$ cat src/rtl/sti_deserializer.sv
// Serial-to-parallel frame deserializer: collects 8/16/24/32-bit serial frames
// in either bit order and extracts a 16-bit payload with padding-error detection.
module sti_deserializer (
  input  logic        clk,
  input  logic        reset,
  input  logic        cfg_load,
  input  logic [1:0]  cfg_length,
  input  logic        cfg_msb,
  input  logic        cfg_low,
  input  logic        cfg_fill,
  input  logic        si_data,
  input  logic        si_valid,
  output logic [15:0] po_data,
  output logic        po_valid,
  output logic        po_pad_err,
  output logic        frame_err,
  output logic [7:0]  frame_cnt,
  output logic        busy
);

  typedef enum logic [1:0] {
    IDLE = 2'd0,
    RECV = 2'd1,
    OUT  = 2'd2
  } state_t;

  state_t      state;

  logic [1:0]  len_q;
  logic        msb_q;
  logic        low_q;
  logic        fill_q;

  logic [31:0] asm_q;
  logic [5:0]  cnt_q;

  logic [5:0]  frame_bits;
  logic [31:0] asm_base;
  logic [5:0]  cnt_base;
  logic [4:0]  bit_pos;
  logic [31:0] asm_next;
  logic [5:0]  cnt_next;
  logic        last_bit;
  logic [15:0] ext_data;
  logic        ext_pad;

  // A new frame always starts from a cleared register, whether entered from
  // IDLE or back-to-back out of OUT.
  always_comb begin
    // NOTE: every always_comb output gets a default before any branch so no latch is inferred.
    frame_bits = {1'b0, len_q, 3'b000} + 6'd8;
    asm_base   = (state == RECV) ? asm_q : 32'h0000_0000;
    cnt_base   = (state == RECV) ? cnt_q : 6'd0;
    bit_pos    = msb_q ? 5'(frame_bits - 6'd1 - cnt_base) : 5'(cnt_base);
    asm_next   = asm_base;
    asm_next[bit_pos] = si_data;
    cnt_next   = cnt_base + 6'd1;
    last_bit   = (cnt_next == frame_bits);
  end

  // Payload extraction and padding check on the frame as it will look once
  // the current bit is stored.
  always_comb begin
    ext_data = asm_next[15:0];
    ext_pad  = 1'b0;
    unique case (len_q)
      2'd0: ext_data = low_q ? {asm_next[7:0], 8'h00} : {8'h00, asm_next[7:0]};
      2'd1: ext_data = asm_next[15:0];
      2'd2: begin
        if (fill_q) begin
          ext_data = asm_next[23:8];
          ext_pad  = |asm_next[7:0];
        end else begin
          ext_data = asm_next[15:0];
          ext_pad  = |asm_next[23:16];
        end
      end
      2'd3: begin
        if (fill_q) begin
          ext_data = asm_next[31:16];
          ext_pad  = |asm_next[15:0];
        end else begin
          ext_data = asm_next[15:0];
          ext_pad  = |asm_next[31:16];
        end
      end
      default: ;
    endcase
  end

  // NOTE: sequential state uses non-blocking assignments so every register sees pre-edge values.
  always_ff @(posedge clk) begin
    if (reset) begin
      state      <= IDLE;
      len_q      <= 2'd0;
      msb_q      <= 1'b0;
      low_q      <= 1'b0;
      fill_q     <= 1'b0;
      asm_q      <= 32'h0000_0000;
      cnt_q      <= 6'd0;
      po_data    <= 16'h0000;
      po_valid   <= 1'b0;
      po_pad_err <= 1'b0;
      frame_err  <= 1'b0;
      frame_cnt  <= 8'h00;
      busy       <= 1'b0;
    end else begin
      po_valid   <= 1'b0;
      po_pad_err <= 1'b0;
      frame_err  <= 1'b0;

      if (cfg_load) begin
        // A config change always wins over serial data and kills any partial frame.
        len_q  <= cfg_length;
        msb_q  <= cfg_msb;
        low_q  <= cfg_low;
        fill_q <= cfg_fill;
        if (state == RECV) begin
          frame_err <= 1'b1;
        end
        asm_q <= 32'h0000_0000;
        cnt_q <= 6'd0;
        state <= IDLE;
        busy  <= 1'b0;
      end else if (si_valid) begin
        if (last_bit) begin
          asm_q      <= asm_next;
          cnt_q      <= 6'd0;
          state      <= OUT;
          busy       <= 1'b0;
          po_valid   <= 1'b1;
          po_data    <= ext_data;
          po_pad_err <= ext_pad;
          frame_cnt  <= frame_cnt + 8'd1;
        end else begin
          asm_q <= asm_next;
          cnt_q <= cnt_next;
          state <= RECV;
          busy  <= 1'b1;
        end
      end else begin
        if (state == RECV) begin
          frame_err <= 1'b1;
          asm_q     <= 32'h0000_0000;
        end
        cnt_q <= 6'd0;
        state <= IDLE;
        busy  <= 1'b0;
      end
    end
  end

endmodule
$ cat config.mk
export PLATFORM = ihp-sg13g2
export DESIGN_NAME = sti_deserializer
export DESIGN_NICKNAME = d
export VERILOG_FILES = /design/src/rtl/sti_deserializer.sv
export SDC_FILE = /design/constraint.sdc
export NUM_CORES = 1
export LEC_CHECK = 0
export BUFFER_PORTS_ARGS = -buffer_cell sg13g2_buf_4
export CAP_MARGIN = 20
export CORE_AREA = 30 30 177 238
export DETAILED_ROUTE_END_ITERATION = 8
export DIE_AREA = 0 0 207 268
export PLACE_DENSITY = 0.41
export SLEW_MARGIN = 10
export SYNTH_ARGS = -nofsm -noshare
export SYNTH_HDL_FRONTEND = slang
export SYNTH_SLANG_ARGS = --single-unit
$ cat constraint.sdc
create_clock -name clk -period 2.04 [get_ports clk]
set_input_delay 0.102 -clock clk [delete_from_list [all_inputs] [get_ports clk]]
set_output_delay 0.102 -clock clk [all_outputs]
set_load 0.05 [all_outputs]
Word-level counts from Yosys, hierarchy flattened. Index checks and enable logic that the tools add are counted.

Flip-flop bits (word level): 73. Input port bits: 10. Output and inout port bits: 28. Logic and storage cells: 61.

Bitwise operators: 3. $lt $le $gt $ge: 2. $add $sub $neg: 5. Mux-type cells: 21. Reductions and logical operators: 12. Equality and inequality tests: 5.

Operators by type and width (number): $mux 32 (3); $pmux 16 s4 (1); $mux 16 (3); $bwmux 32 (1); $reduce_or 16->1 (2); $reduce_or 8->1 (2); $add 8x1->8 const B (1); $mux 1 (8); $reduce_or 4->1 (2); $add 5x4->6 const B (1); $add 6x1->6 const B (1); $eq 6x6->1 (1); $lt 5x6->1 const B (1); $mux 6 (1); $demux 1 s5 (1); $ge 5x1->1 const B (1); $mux 5 (1); $sub 5x1->5 const B (1); $sub 5x5->5 (1); $eq 2x1->1 const B (2); $eq 2x2->1 const B (2); $not 1->1 (3); $reduce_and 3->1 (1); $reduce_or 3->1 (1); other kinds (6) (6).

Longest topological paths before layout. Gate-level depths: netlist of the first run.

Depth after elaboration: 12. Mapped depth: 13. Mapped depth without buffers: 11.

Least setup slack after synthesis of the first run. Ideal clock, no wire load.

Path type: reg-to-reg. From: reg state[0]. To: reg frame_cnt[5]. Setup time: 122 ps. Clock period less this slack: 1909 ps. Buffers on the path: 1. Stages on the path, launching flop included: 11. Data arrival time: 1787 ps. Data required time: 1918 ps. Path slack: 131 ps. Cell sequence: dfrbpq_1 nor2b_2 and4_1 nand3b_1 and3_1 nor4_2 and3_1 buf_2 nand4_1 xor2_1 nor2_1.

Word-level cells in the longest chain between the ends: 5.

Ends and longest elaborated chain: start, declared (RTL line 27) `state_t state;`; start signal, assigned (RTL line 94) `state <= IDLE;`; start signal, assigned (RTL line 123) `state <= IDLE;`; start signal, assigned (RTL line 129) `state <= OUT;`; $eq 2x1->1 (RTL line 53) `cnt_base = (state == RECV) ? cnt_q : 6'd0;`; $mux 6 (RTL line 53); $add 6x1->6 (RTL line 57) `cnt_next = cnt_base + 6'd1;`; $eq 6x6->1 (RTL line 58) `last_bit = (cnt_next == frame_bits);`; $reduce_and 3->1 (no line); end signal, assigned (RTL line 134) `frame_cnt <= frame_cnt + 8'd1;`; end, declared (RTL line 17) `output logic [7:0] frame_cnt,`.

Every way passes these cells. A chain may end at the register's enable or synchronous reset.

Worst setup path in the final report of the first run.
From: reg len_q[1]. To: reg po_pad_err.

Word-level cells in the longest chain between the ends: 12. Elaborated cells between the ends (all ways): 22. Classes of those cells: add/sub: 3; order compare: 2; eq/ne: 3; mux: 7; bitwise: 1; reduce/logical: 6.

Ends and longest elaborated chain: start, declared (RTL line 29) `logic [1:0] len_q;`; start signal, assigned (RTL line 114) `len_q <= cfg_length;`; $add 5x4->6 (RTL line 51) `frame_bits = {1'b0, len_q, 3'b000} + 6'd8;`; $sub 5x1->5 (RTL line 54) `bit_pos = msb_q ? 5'(frame_bits - 6'd1 - cnt_base) : 5'(cnt_base);`; $sub 5x5->5 (RTL line 54); $mux 5 (RTL line 54); $lt 5x6->1 (not written as such) or $ge 5x1->1 (tied branches) (RTL line 56) `asm_next[bit_pos] = si_data;`; $logic_and 1x1->1 (not written as such) (RTL line 56); $mux 1 (not written as such) (RTL line 56); $demux 1 s5 (RTL line 56); $bwmux 32 (RTL line 56); $reduce_or 16->1, or another cell as far along (RTL line 84) `ext_pad = |asm_next[31:16];`; $mux 1, on equally long branches (RTL line 79, 70); $pmux 1 s2 (RTL line 66) `unique case (len_q)`; end signal, assigned (RTL line 133) `po_pad_err <= ext_pad;`; end, declared (RTL line 15) `output logic po_pad_err,`.

Parallel ways exist; a longest one is shown, timed or not.

==> results of run 1 <==
## logic make-up (layout without fill, tap and decap cells)
kind of cell | count (synthesis) | count (layout) | synth area share [%]
other | 1 | 71 | 0.08186
XOR/XNOR | 14 | 14 | 2.292
multiplexers | 30 | 30 | 6.140
buffers and inverters | 87 | 222 | 7.286
AND/OR/NAND/NOR | 275 | 275 | 27.55
flip-flops | 71 | 71 | 39.23
AO/OA/AOI/OAI | 150 | 150 | 17.42
## repair_timing
action                     CTS  global route
hold buffers                 7             0
hold endpoints to repair     6             0
setup buffers                0            15
setup endpoints to repair    0            14
gates resized for setup      0            19
## final cells by class
cell class | count | area share, %
Timing Repair Buffer | 164 | 14.14
Clock buffer | 17 | 6.607
Inverter | 32 | 1.536
Clock inverter | 9 | 0.4319
Sequential cell | 71 | 30.70
Multi-Input combinational cell | 469 | 42.04
Tie cell | 71 | 4.543
## power breakdown
| part | switching [mW] | internal [mW] |
|---|---|---|
| Sequential | 0.00630 | 1.89 |
| Combinational | 0.128 | 0.0732 |
| Clock | 0.541 | 1.19 |
## registers in the layout, summed over array words and instances, names as in the netlist
register    cells
msb_q           1
po_valid        1
low_q           1
po_pad_err      1
frame_cnt       8
frame_err       1
state           1
fill_q          1
asm_q          32
po_data        16
cnt_q           6
len_q           2
## metal layers
layer	vias up	part of all wire, %	track usage (%)
Metal2	2309	51	14.97
Metal3	126	43	9.132
Metal1	2588	-	-
Metal5	-	0.070	0
Metal4	2	5.7	0.06226
## cells in the final DEF, fill, tap and decap left out, types with 7 or more instances in the layout
master	Yosys	final
sg13g2_nand2_1	64	61
sg13g2_buf_1	37	97
sg13g2_nor3_1	17	16
sg13g2_nor2_1	51	50
sg13g2_mux2_1	30	27
sg13g2_buf_4	2	39
sg13g2_nor2b_1	9	9
sg13g2_o21ai_1	38	38
sg13g2_a22oi_1	31	31
sg13g2_nand4_1	26	26
sg13g2_dfrbpq_1	71	69
sg13g2_a21o_1	7	7
sg13g2_and2_1	39	39
sg13g2_nor4_1	7	7
sg13g2_nand3_1	17	17
sg13g2_tiehi	1	71
sg13g2_nand2b_1	18	17
sg13g2_buf_2	14	19
sg13g2_inv_1	32	41
sg13g2_a21oi_1	55	55
sg13g2_xnor2_1	8	8
sg13g2_buf_16	0	16
sg13g2_a221oi_1	19	19
sg13g2_and3_1	8	8
sg13g2_dlygate4sd3_1	0	7
## worst min-delay path: stages
cell             delay (ns)
sg13g2_buf_4           0.08
sg13g2_nand2b_1        0.08
sg13g2_a21oi_1         0.06
## worst paths after layout
check,startpoint,to,slack (ns)
hold reg to reg,asm_q[18],asm_q[18],0.29
hold / removal,cfg_load,msb_q,0.07
setup / recovery,len_q[1],po_pad_err,0.15
setup reg to reg,len_q[1],po_pad_err,0.15
## stage by stage
stage	std cells	setup slack, ns
final	833	0.1482
after global routing	833	-0.003619
after CTS	818	0.01832
after detailed placement	785	0.01702
after global placement	785	0.02459
after floorplan	698	0.1305
==> flow_summary.yaml, run 1 <==
sta:
  totalNegativeSetupSlack_ns: 0
  whs_ns: 0.06786
  timing.slew.headroom_pct: 87.97
  timing.final.setup_violations: 0
  final_period_minus_worst_setup_slack_ns: 1.892
  worst_slew_pin_slew_ns: 0.3016
  report.final.slew_viol_count: 0
  finalHoldViolCount: 0
  pins_over_their_fanout_limit: 1
  clock-skew-final_ns: 0.01383
  fin_crit_sh_pct: 92.74
  achievable-frequency_mhz: 528.6
synth:
  yosysWarningCount: 1
  synth.top_cell.area_share_pct: 39.23
  synth-seq-area-share_pct: 39.23
  postSynth.topFlopCell: "sg13g2_dfrbpq_1"
  synth.largest_area_cell: "sg13g2_dfrbpq_1"
  syn_area_mm2: 0.008867
  synthesis.area_per_instance_um2: 14.12
  synthTopCellsByCount: "sg13g2_dfrbpq_1, sg13g2_nand2_1, sg13g2_a21oi_1"
  synth_top_cells_by_area: "sg13g2_dfrbpq_1, sg13g2_mux2_1, sg13g2_a21oi_1, sg13g2_nand2_1, sg13g2_nor2_1"
  syn-instance-count: 628
  synthMostInstantiatedCell: "sg13g2_dfrbpq_1"
  post_synth_num_cell_types: 33
  postSynthRegisterBits: 71
critical_path:
  critical_path_peak_fanout: 8
  worst_path_dominant_cell_family: "compound AO/OA/AOI/OAI gates"
  slowest_delay_ns: 0.25
  setup.worst_path.start_class: "flop"
  timing.setup.critical_path_class: "reg2reg"
  worstSetupPathDepth: 11
  worst_path_most_repeated_cell: "sg13g2_a21o_1"
  critical_path.slowest_cell: "sg13g2_dfrbpq_1"
  critical_path.cell_chain: "nor2b_1 -> a21o_1 -> o21ai_1 -> buf_8 -> buf_2 -> buf_1 -> nand4_1 -> mux2_2 -> nor4_1 -> a221oi_1 -> a21o_1"
  worst_ep_arrival_time_ns: 2.07
  r2r.worst_path.cells: 11
  critical_path.n_buffers_inverters: 3
  setup.worst_path.end_class: "flop"
  worstPathRequired_ns: 2.22
clock_network:
  cts_buffer_depth: 2
  clock_tree_from_tritoncts: "built"
  tritoncts.num_buffers: 17
  cts.htree.levels: 4
  ctsRootBufferMaster: "sg13g2_buf_8"
  clock_input_transition_at_the_sequential_cells_of_the_worst_setup_and_hold_paths_ns: 0.03
  worst_skew_pair.late_latency_ns: 0.30
  clkSinkCount: 71
global_route:
  grt_start_max_net_pins: 17
  grt-ovfl-total: 0
  antenna_violations_before_repair: 0
  groute.usage.overall_pct: 5.905
  first_pass_grt_wire_length_um: 36590
  via_count_of_the_first_global_routing_pass: 5244
pwr:
  cellLeakagePower_nw: 1206
  p_total_mw: 3.831
  power_density_mw_per_mm2: 337.7
  power.ir.vdd_worst_mv: 8.328
placed_design:
  gp_routability_congestion: 0.4926
  placed_area_mm2: 0.01024
  detailedPlacementHpwl_um: 19540
  placement.io_buffers: 37
route:
  drcViolationCount: 0
  vias: 5025
  finalWirelength_um: 24190
  metal3RoutedLength_um: 10380
  drt-wirelength-per-cell_um: 29.03
  routedLengthmetal2_um: 12420
  routed-wl-metal4_um: 1367
  drt-pass1-iter-count: 4
  postRouteAntennaNets: 0
  detail_route.iter0.violations: 299
  vias_per_cell: 6.032
layout:
  layout.filler_cells: 1965
  final_design_utilization_pct: 37.95
  final_net_count: 836
  proportion_of_layout_cells_with_a_drive_suffix_above_1_pct: 11.16
  count_of_inserted_antenna_diode_cells: 0
  finish.instance_area_mm2: 0.01134
  multiInputGateArea_mm2: 0.004768
  seqCellArea_mm2: 0.003482
  area_growth_syn_to_layout_pct: 27.91
worst_hold_path:
  hold-path-cell-count: 3
  hold_path_class: "in2reg"
floorplan:
  std_cell_rows: 54
  fp.dieW_um: 207
  pin_count: 38
  fp.coreArea_mm2: 0.02988
  num_tap_cells: 0
  die_height_um: 268
  start_util_pct: 29.67
  floorplan.die_area_mm2: 0.05548
status:
  outcome: "complete, but fails checks"
  violations: "fanout limit"
run:
  maxCapViolations: 0
(Power assumes the default switching activity.)
==> run 2, diff against run 1 <==
- REMOVE_ABC_BUFFERS: unset -> 1
==> flow_summary.yaml, run 2 (synthesized netlist as in run 1, its figures left out) <==
sta:
  pins_over_their_fanout_limit: 1
  report.final.slew_viol_count: 0
  final_period_minus_worst_setup_slack_ns: 1.996
  timing.slew.headroom_pct: 84.52
  worst_slew_pin_slew_ns: 0.3880
  finalHoldViolCount: 0
  timing.final.setup_violations: 0
  fin_crit_sh_pct: 97.83
  achievable-frequency_mhz: 501.1
  rsz0062_at_grt: "yes"
  clock-skew-final_ns: 0.006390
clock_network:
  clock_tree_from_tritoncts: "built"
  ctsRootBufferMaster: "sg13g2_buf_8"
  cts_buffer_depth: 2
  clock_input_transition_at_the_sequential_cells_of_the_worst_setup_and_hold_paths_ns: 0.03
  tritoncts.num_buffers: 17
  worst_skew_pair.late_latency_ns: 0.30
  clkSinkCount: 71
  cts.htree.levels: 4
floorplan:
  num_tap_cells: 0
  fp.coreArea_mm2: 0.02988
  std_cell_rows: 54
  floorplan.die_area_mm2: 0.05548
  die_height_um: 268
  fp.dieW_um: 207
  pin_count: 38
  start_util_pct: 29.67
placed_design:
  placed_area_mm2: 0.01031
  gp_routability_congestion: 0.5011
  detailedPlacementHpwl_um: 20610
  placement.io_buffers: 37
layout:
  max_flop_register: "asm_q"
  layout.cells.most_common: "sg13g2_buf_1"
  proportion_of_layout_cells_with_a_drive_suffix_above_1_pct: 11.32
  largestRegisters: "asm_q x32, po_data x16, frame_cnt x8"
  largest_reg_flops: 32
  area_growth_syn_to_layout_pct: 28.61
  finish.instance_area_mm2: 0.01140
  final_net_count: 842
  count_of_inserted_antenna_diode_cells: 0
  layout.cells.most_common_list: "sg13g2_buf_1, sg13g2_dfrbpq_1, sg13g2_tiehi, sg13g2_nand2_1, sg13g2_a21oi_1"
critical_path:
  timing.setup.critical_path_class: "reg2reg"
  critical_path_peak_fanout: 8
  r2r.worst_path.cells: 10
  setup.worst_path.end_class: "flop"
  setup.worst_path.start_class: "flop"
  worstPathRequired_ns: 2.23
  worst_ep_arrival_time_ns: 2.18
status:
  violations: "fanout limit"
  outcome: "complete, but fails checks"
global_route:
  groute.usage.overall_pct: 6.191
  grt_start_max_net_pins: 17
  antenna_violations_before_repair: 0
  first_pass_grt_wire_length_um: 38120
  grt-ovfl-total: 0
  via_count_of_the_first_global_routing_pass: 5327
route:
  drcViolationCount: 0
  finalWirelength_um: 25410
  vias: 5258
  vias_per_cell: 6.267
  drt-wirelength-per-cell_um: 30.29
  detail_route.iter0.violations: 357
  postRouteAntennaNets: 0
  drt-pass1-iter-count: 5
pwr:
  power.ir.vdd_worst_mv: 4.120
  power_density_mw_per_mm2: 336.4
  cellLeakagePower_nw: 1191
  p_total_mw: 3.836
worst_hold_path:
  hold-path-cell-count: 3
  hold_path_class: "in2reg"
run:
  maxCapViolations: 0
-- run 2: critical path, cell delays in order (launching register included) --
cell,delay (ns)
sg13g2_dfrbpq_1,0.22
sg13g2_nor2b_1,0.06
sg13g2_a21o_1,0.12
sg13g2_o21ai_1,0.24
sg13g2_buf_4,0.21
sg13g2_a21oi_1,0.14
sg13g2_a221oi_1,0.31
sg13g2_buf_1,0.17
sg13g2_nand3b_1,0.09
sg13g2_or4_1,0.21
sg13g2_a21o_1,0.11
-- run 2: area by class of cell --
cell class	instances	area, um^2
Timing Repair Buffer	170	1671
Multi-Input combinational cell	469	4766
Clock inverter	9	48.99
Clock buffer	17	749.3
Fill cell	2028	18480
Sequential cell	71	3478
Inverter	32	174.2
Tie cell	71	515.3
-- run 2: repair_timing --
action,4_1_cts,5_1_grt
resized for setup,1,21
hold buffers,5,0
hold endpoints to repair,6,0
setup endpoints to repair,2,16
pin swaps,0,11
setup buffers,2,16
-- run 2: per-stage QoR --
step / worst slack [ns] / util, % / std cells / TNS, ns / hold slack (ns)
3_5_place_dp: -0.02018 / 34.52 / 790 / -0.02263 / 0.2794
6_report: 0.04435 / 38.16 / 839 / 0 / 0.04743
4_1_cts: 0.002751 / 37.52 / 823 / 0 / 0.02487
3_3_place_gp: -0.09509 / 34.52 / 790 / -0.1989 / 0.2743
5_1_grt: -0.02509 / 38.16 / 839 / -0.04565 / 0.03529
2_1_floorplan: -0.5394 / - / 643 / -21.15 / 0.1547
-- run 2: layer usage --
layer	up-vias	global-route usage (%)	wire (um)
Metal1	2601	-	-
Metal5	-	0	9
Metal4	3	0.5681	1436
Metal2	2482	16.09	13800
Metal3	172	8.857	10170
-- run 2: worst paths after layout --
kind,startpoint,end,slack [ns]
worst max-delay path,msb_q,po_pad_err,0.04
worst min register to register,asm_q[8],asm_q[8],0.28
worst min-delay path,cfg_length[1],len_q[1],0.05
worst max register to register,msb_q,po_pad_err,0.04
-- run 2: power by group --
part	switching, mW	internal (mW)
logic	0.132	0.0718
clock network	0.547	1.19
registers	0.00461	1.89
==> run 3, diff against run 2 <==
- CORE_AREA: 30 30 177 238 -> 30 30 139 185
- DIE_AREA: 0 0 207 268 -> 0 0 169 215
- PLACE_DENSITY: 0.41 -> 0.7
==> flow_summary.yaml, run 3 (synthesized netlist as in run 1, its figures left out) <==
critical_path:
  setup.worst_path.end_class: "flop"
  worst_path_dominant_cell_family: "buffers and inverters"
  critical_path.cell_chain: "nand2b_1 -> buf_1 -> xnor2_1 -> o21ai_1 -> buf_8 -> buf_1 -> nand4_1 -> mux2_1 -> buf_1 -> a22oi_1 -> nor2_1 -> nor2_1 -> a221oi_1"
  setup.worst_path.start_class: "flop"
  timing.setup.critical_path_class: "reg2reg"
  regToRegEndpoint: "po_data[8]"
  worst_path_most_repeated_cell: "sg13g2_buf_1"
  worstPathRequired_ns: 2.20
  critical_path.n_buffers_inverters: 4
  critical_path_peak_fanout: 7
  critical_path.slowest_cell: "sg13g2_mux2_1"
  r2r_slack_ns: 0.09
  worst_ep_arrival_time_ns: 2.11
  slowest_delay_ns: 0.19
  r2r.worst_path.cells: 13
  critical_register_to_register_path_startpoint: "len_q[0]"
sta:
  final_period_minus_worst_setup_slack_ns: 1.947
  clock-skew-final_ns: 0.01190
  timing.final.setup_violations: 0
  whs_ns: 0.01608
  achievable-frequency_mhz: 513.5
  worst_slew_pin_slew_ns: 0.3801
  totalNegativeSetupSlack_ns: 0
  rsz0062_at_grt: "no"
  report.final.slew_viol_count: 0
  finalHoldViolCount: 0
  timing.slew.headroom_pct: 84.84
  fin_crit_sh_pct: 95.46
  pins_over_their_fanout_limit: 1
route:
  drt-wirelength-per-cell_um: 26.00
  metal3RoutedLength_um: 8428
  routedLengthmetal2_um: 10540
  routed-wl-metal4_um: 2023
  vias: 5261
  postRouteAntennaNets: 0
  detail_route.iter0.violations: 461
  drt-pass1-iter-count: 4
  finalWirelength_um: 21030
  vias_per_cell: 6.503
  drcViolationCount: 0
clock_network:
  clock_input_transition_at_the_sequential_cells_of_the_worst_setup_and_hold_paths_ns: 0.03
  worst_skew_pair.late_latency_ns: 0.30
  tritoncts.num_buffers: 17
  clkSinkCount: 71
  cts_buffer_depth: 2
  ctsRootBufferMaster: "sg13g2_buf_8"
  clock_tree_from_tritoncts: "built"
  cts.htree.levels: 4
floorplan:
  fp.dieW_um: 169
  start_util_pct: 54.06
  floorplan.die_area_mm2: 0.03634
  fp.coreArea_mm2: 0.01640
  num_tap_cells: 0
  pin_count: 38
  die_height_um: 215
  std_cell_rows: 40
pwr:
  power.combinational.fraction_pct: 5.0
  power.internal_mw: 3.146
  p_total_mw: 3.763
  seq_power_share_pct: 50.5
  clock_power_share_pct: 44.5
  cellLeakagePower_nw: 392.9
  power_density_mw_per_mm2: 339.6
  power.ir.vdd_worst_mv: 6.300
  swShare_pct: 16.40
  power.net_switching_mw: 0.6172
status:
  violations: "fanout limit"
  outcome: "complete, but fails checks"
global_route:
  grt_start_max_net_pins: 17
  via_count_of_the_first_global_routing_pass: 4945
  grt-ovfl-total: 0
  first_pass_grt_wire_length_um: 32490
  groute.usage.overall_pct: 7.968
  antenna_violations_before_repair: 0
run:
  maxCapViolations: 0
layout:
  count_of_inserted_antenna_diode_cells: 0
  area_growth_syn_to_layout_pct: 24.99
  largest_reg_flops: 32
  layout.cells.most_common: "sg13g2_buf_1"
  max_flop_register: "asm_q"
  final_net_count: 812
  proportion_of_layout_cells_with_a_drive_suffix_above_1_pct: 9.394
  layout.cells.most_common_list: "sg13g2_buf_1, sg13g2_dfrbpq_1, sg13g2_tiehi, sg13g2_nand2_1, sg13g2_a21oi_1"
  largestRegisters: "asm_q x32, po_data x16, frame_cnt x8"
placed_design:
  detailedPlacementHpwl_um: 16950
  gp_routability_congestion: 0.5383
  placement.io_buffers: 37
worst_hold_path:
  hold_path.startpoint: "cfg_msb"
  min_delay_worst_endpoint: "msb_q"
  hold-path-cell-count: 3
  hold_path_class: "in2reg"
[run 3: changes by cell type in the layout (fill, tap and decap cells not counted), moves of 2 or more]
cell / before / now
sg13g2_buf_1: 102 / 86
sg13g2_buf_2: 17 / 11
sg13g2_buf_4: 43 / 38
sg13g2_mux2_1: 26 / 30
sg13g2_mux2_2: 4 / 0
sg13g2_buf_8: 4 / 2
[run 3: per-layer routing]
metal | GRT usage [%] | up-vias | share of wire [%]
Metal1 | - | 2555 | -
Metal2 | 21.19 | 2380 | 50
Metal3 | 11.33 | 315 | 40
Metal4 | 0.6262 | 11 | 9.6
Metal5 | 0 | - | 0.22
[run 3: repair_timing]
item	4_1_cts	5_1_grt
setup endpoints to repair	0	10
hold buffers	4	0
setup buffers	0	6
endpoints found under the hold margin	5	0
gates resized for setup	0	8
[run 3: power groups by stage]
stage               Sequential [mW]  Clock [mW]  Combinational, mW
detailed placement             1.92           0              0.175
global route                   1.90        1.76              0.207
floorplan                      1.92           0             0.0935
CTS                            1.90        1.70              0.181
global placement               1.92           0              0.173
finish                         1.90        1.67              0.189
[run 3: layout make-up]
type,instances,area [um^2]
Tie cell,71,515.3
Inverter,32,174.2
Multi-Input combinational cell,469,4752
Clock buffer,17,749.3
Fill cell,854,5320
Timing Repair Buffer,140,1364
Clock inverter,9,48.99
Sequential cell,71,3478
[run 3: per-stage QoR]
step,setup slack (ns),area [um^2],util [%],instances
4_1_cts,0.04500,11010,67.11,803
6_report,0.09260,11080,67.57,809
3_5_place_dp,0.05676,10140,61.85,773
2_1_floorplan,-0.5394,8903,-,643
3_3_place_gp,0.04922,10140,61.85,773
5_1_grt,0.005998,11080,67.57,809
[run 3: how the worst max path moves through the flow]
stage | start | endpoint | slack, ns | depth (start not counted)
after detailed placement | state[0] | po_pad_err | 0.06 | 9
after global routing | cnt_q[3] | po_pad_err | 0.006 | 10
final | len_q[0] | po_data[8] | 0.09 | 13
after CTS | state[0] | po_pad_err | 0.05 | 13
after global placement | po_valid | po_pad_err | 0.05 | 9
after floorplan | state[0] | po_data[7] | -0.54 | 8
[run 3: worst register-to-register path, stage delays in order, from the launching register on]
cell and delay (ns):
sg13g2_dfrbpq_1 0.17, sg13g2_nand2b_1 0.12, sg13g2_buf_1 0.11, sg13g2_xnor2_1 0.10
sg13g2_o21ai_1 0.18, sg13g2_buf_8 0.13, sg13g2_buf_1 0.13, sg13g2_nand4_1 0.15
sg13g2_mux2_1 0.19, sg13g2_buf_1 0.15, sg13g2_a22oi_1 0.10, sg13g2_nor2_1 0.11
sg13g2_nor2_1 0.05, sg13g2_a221oi_1 0.12
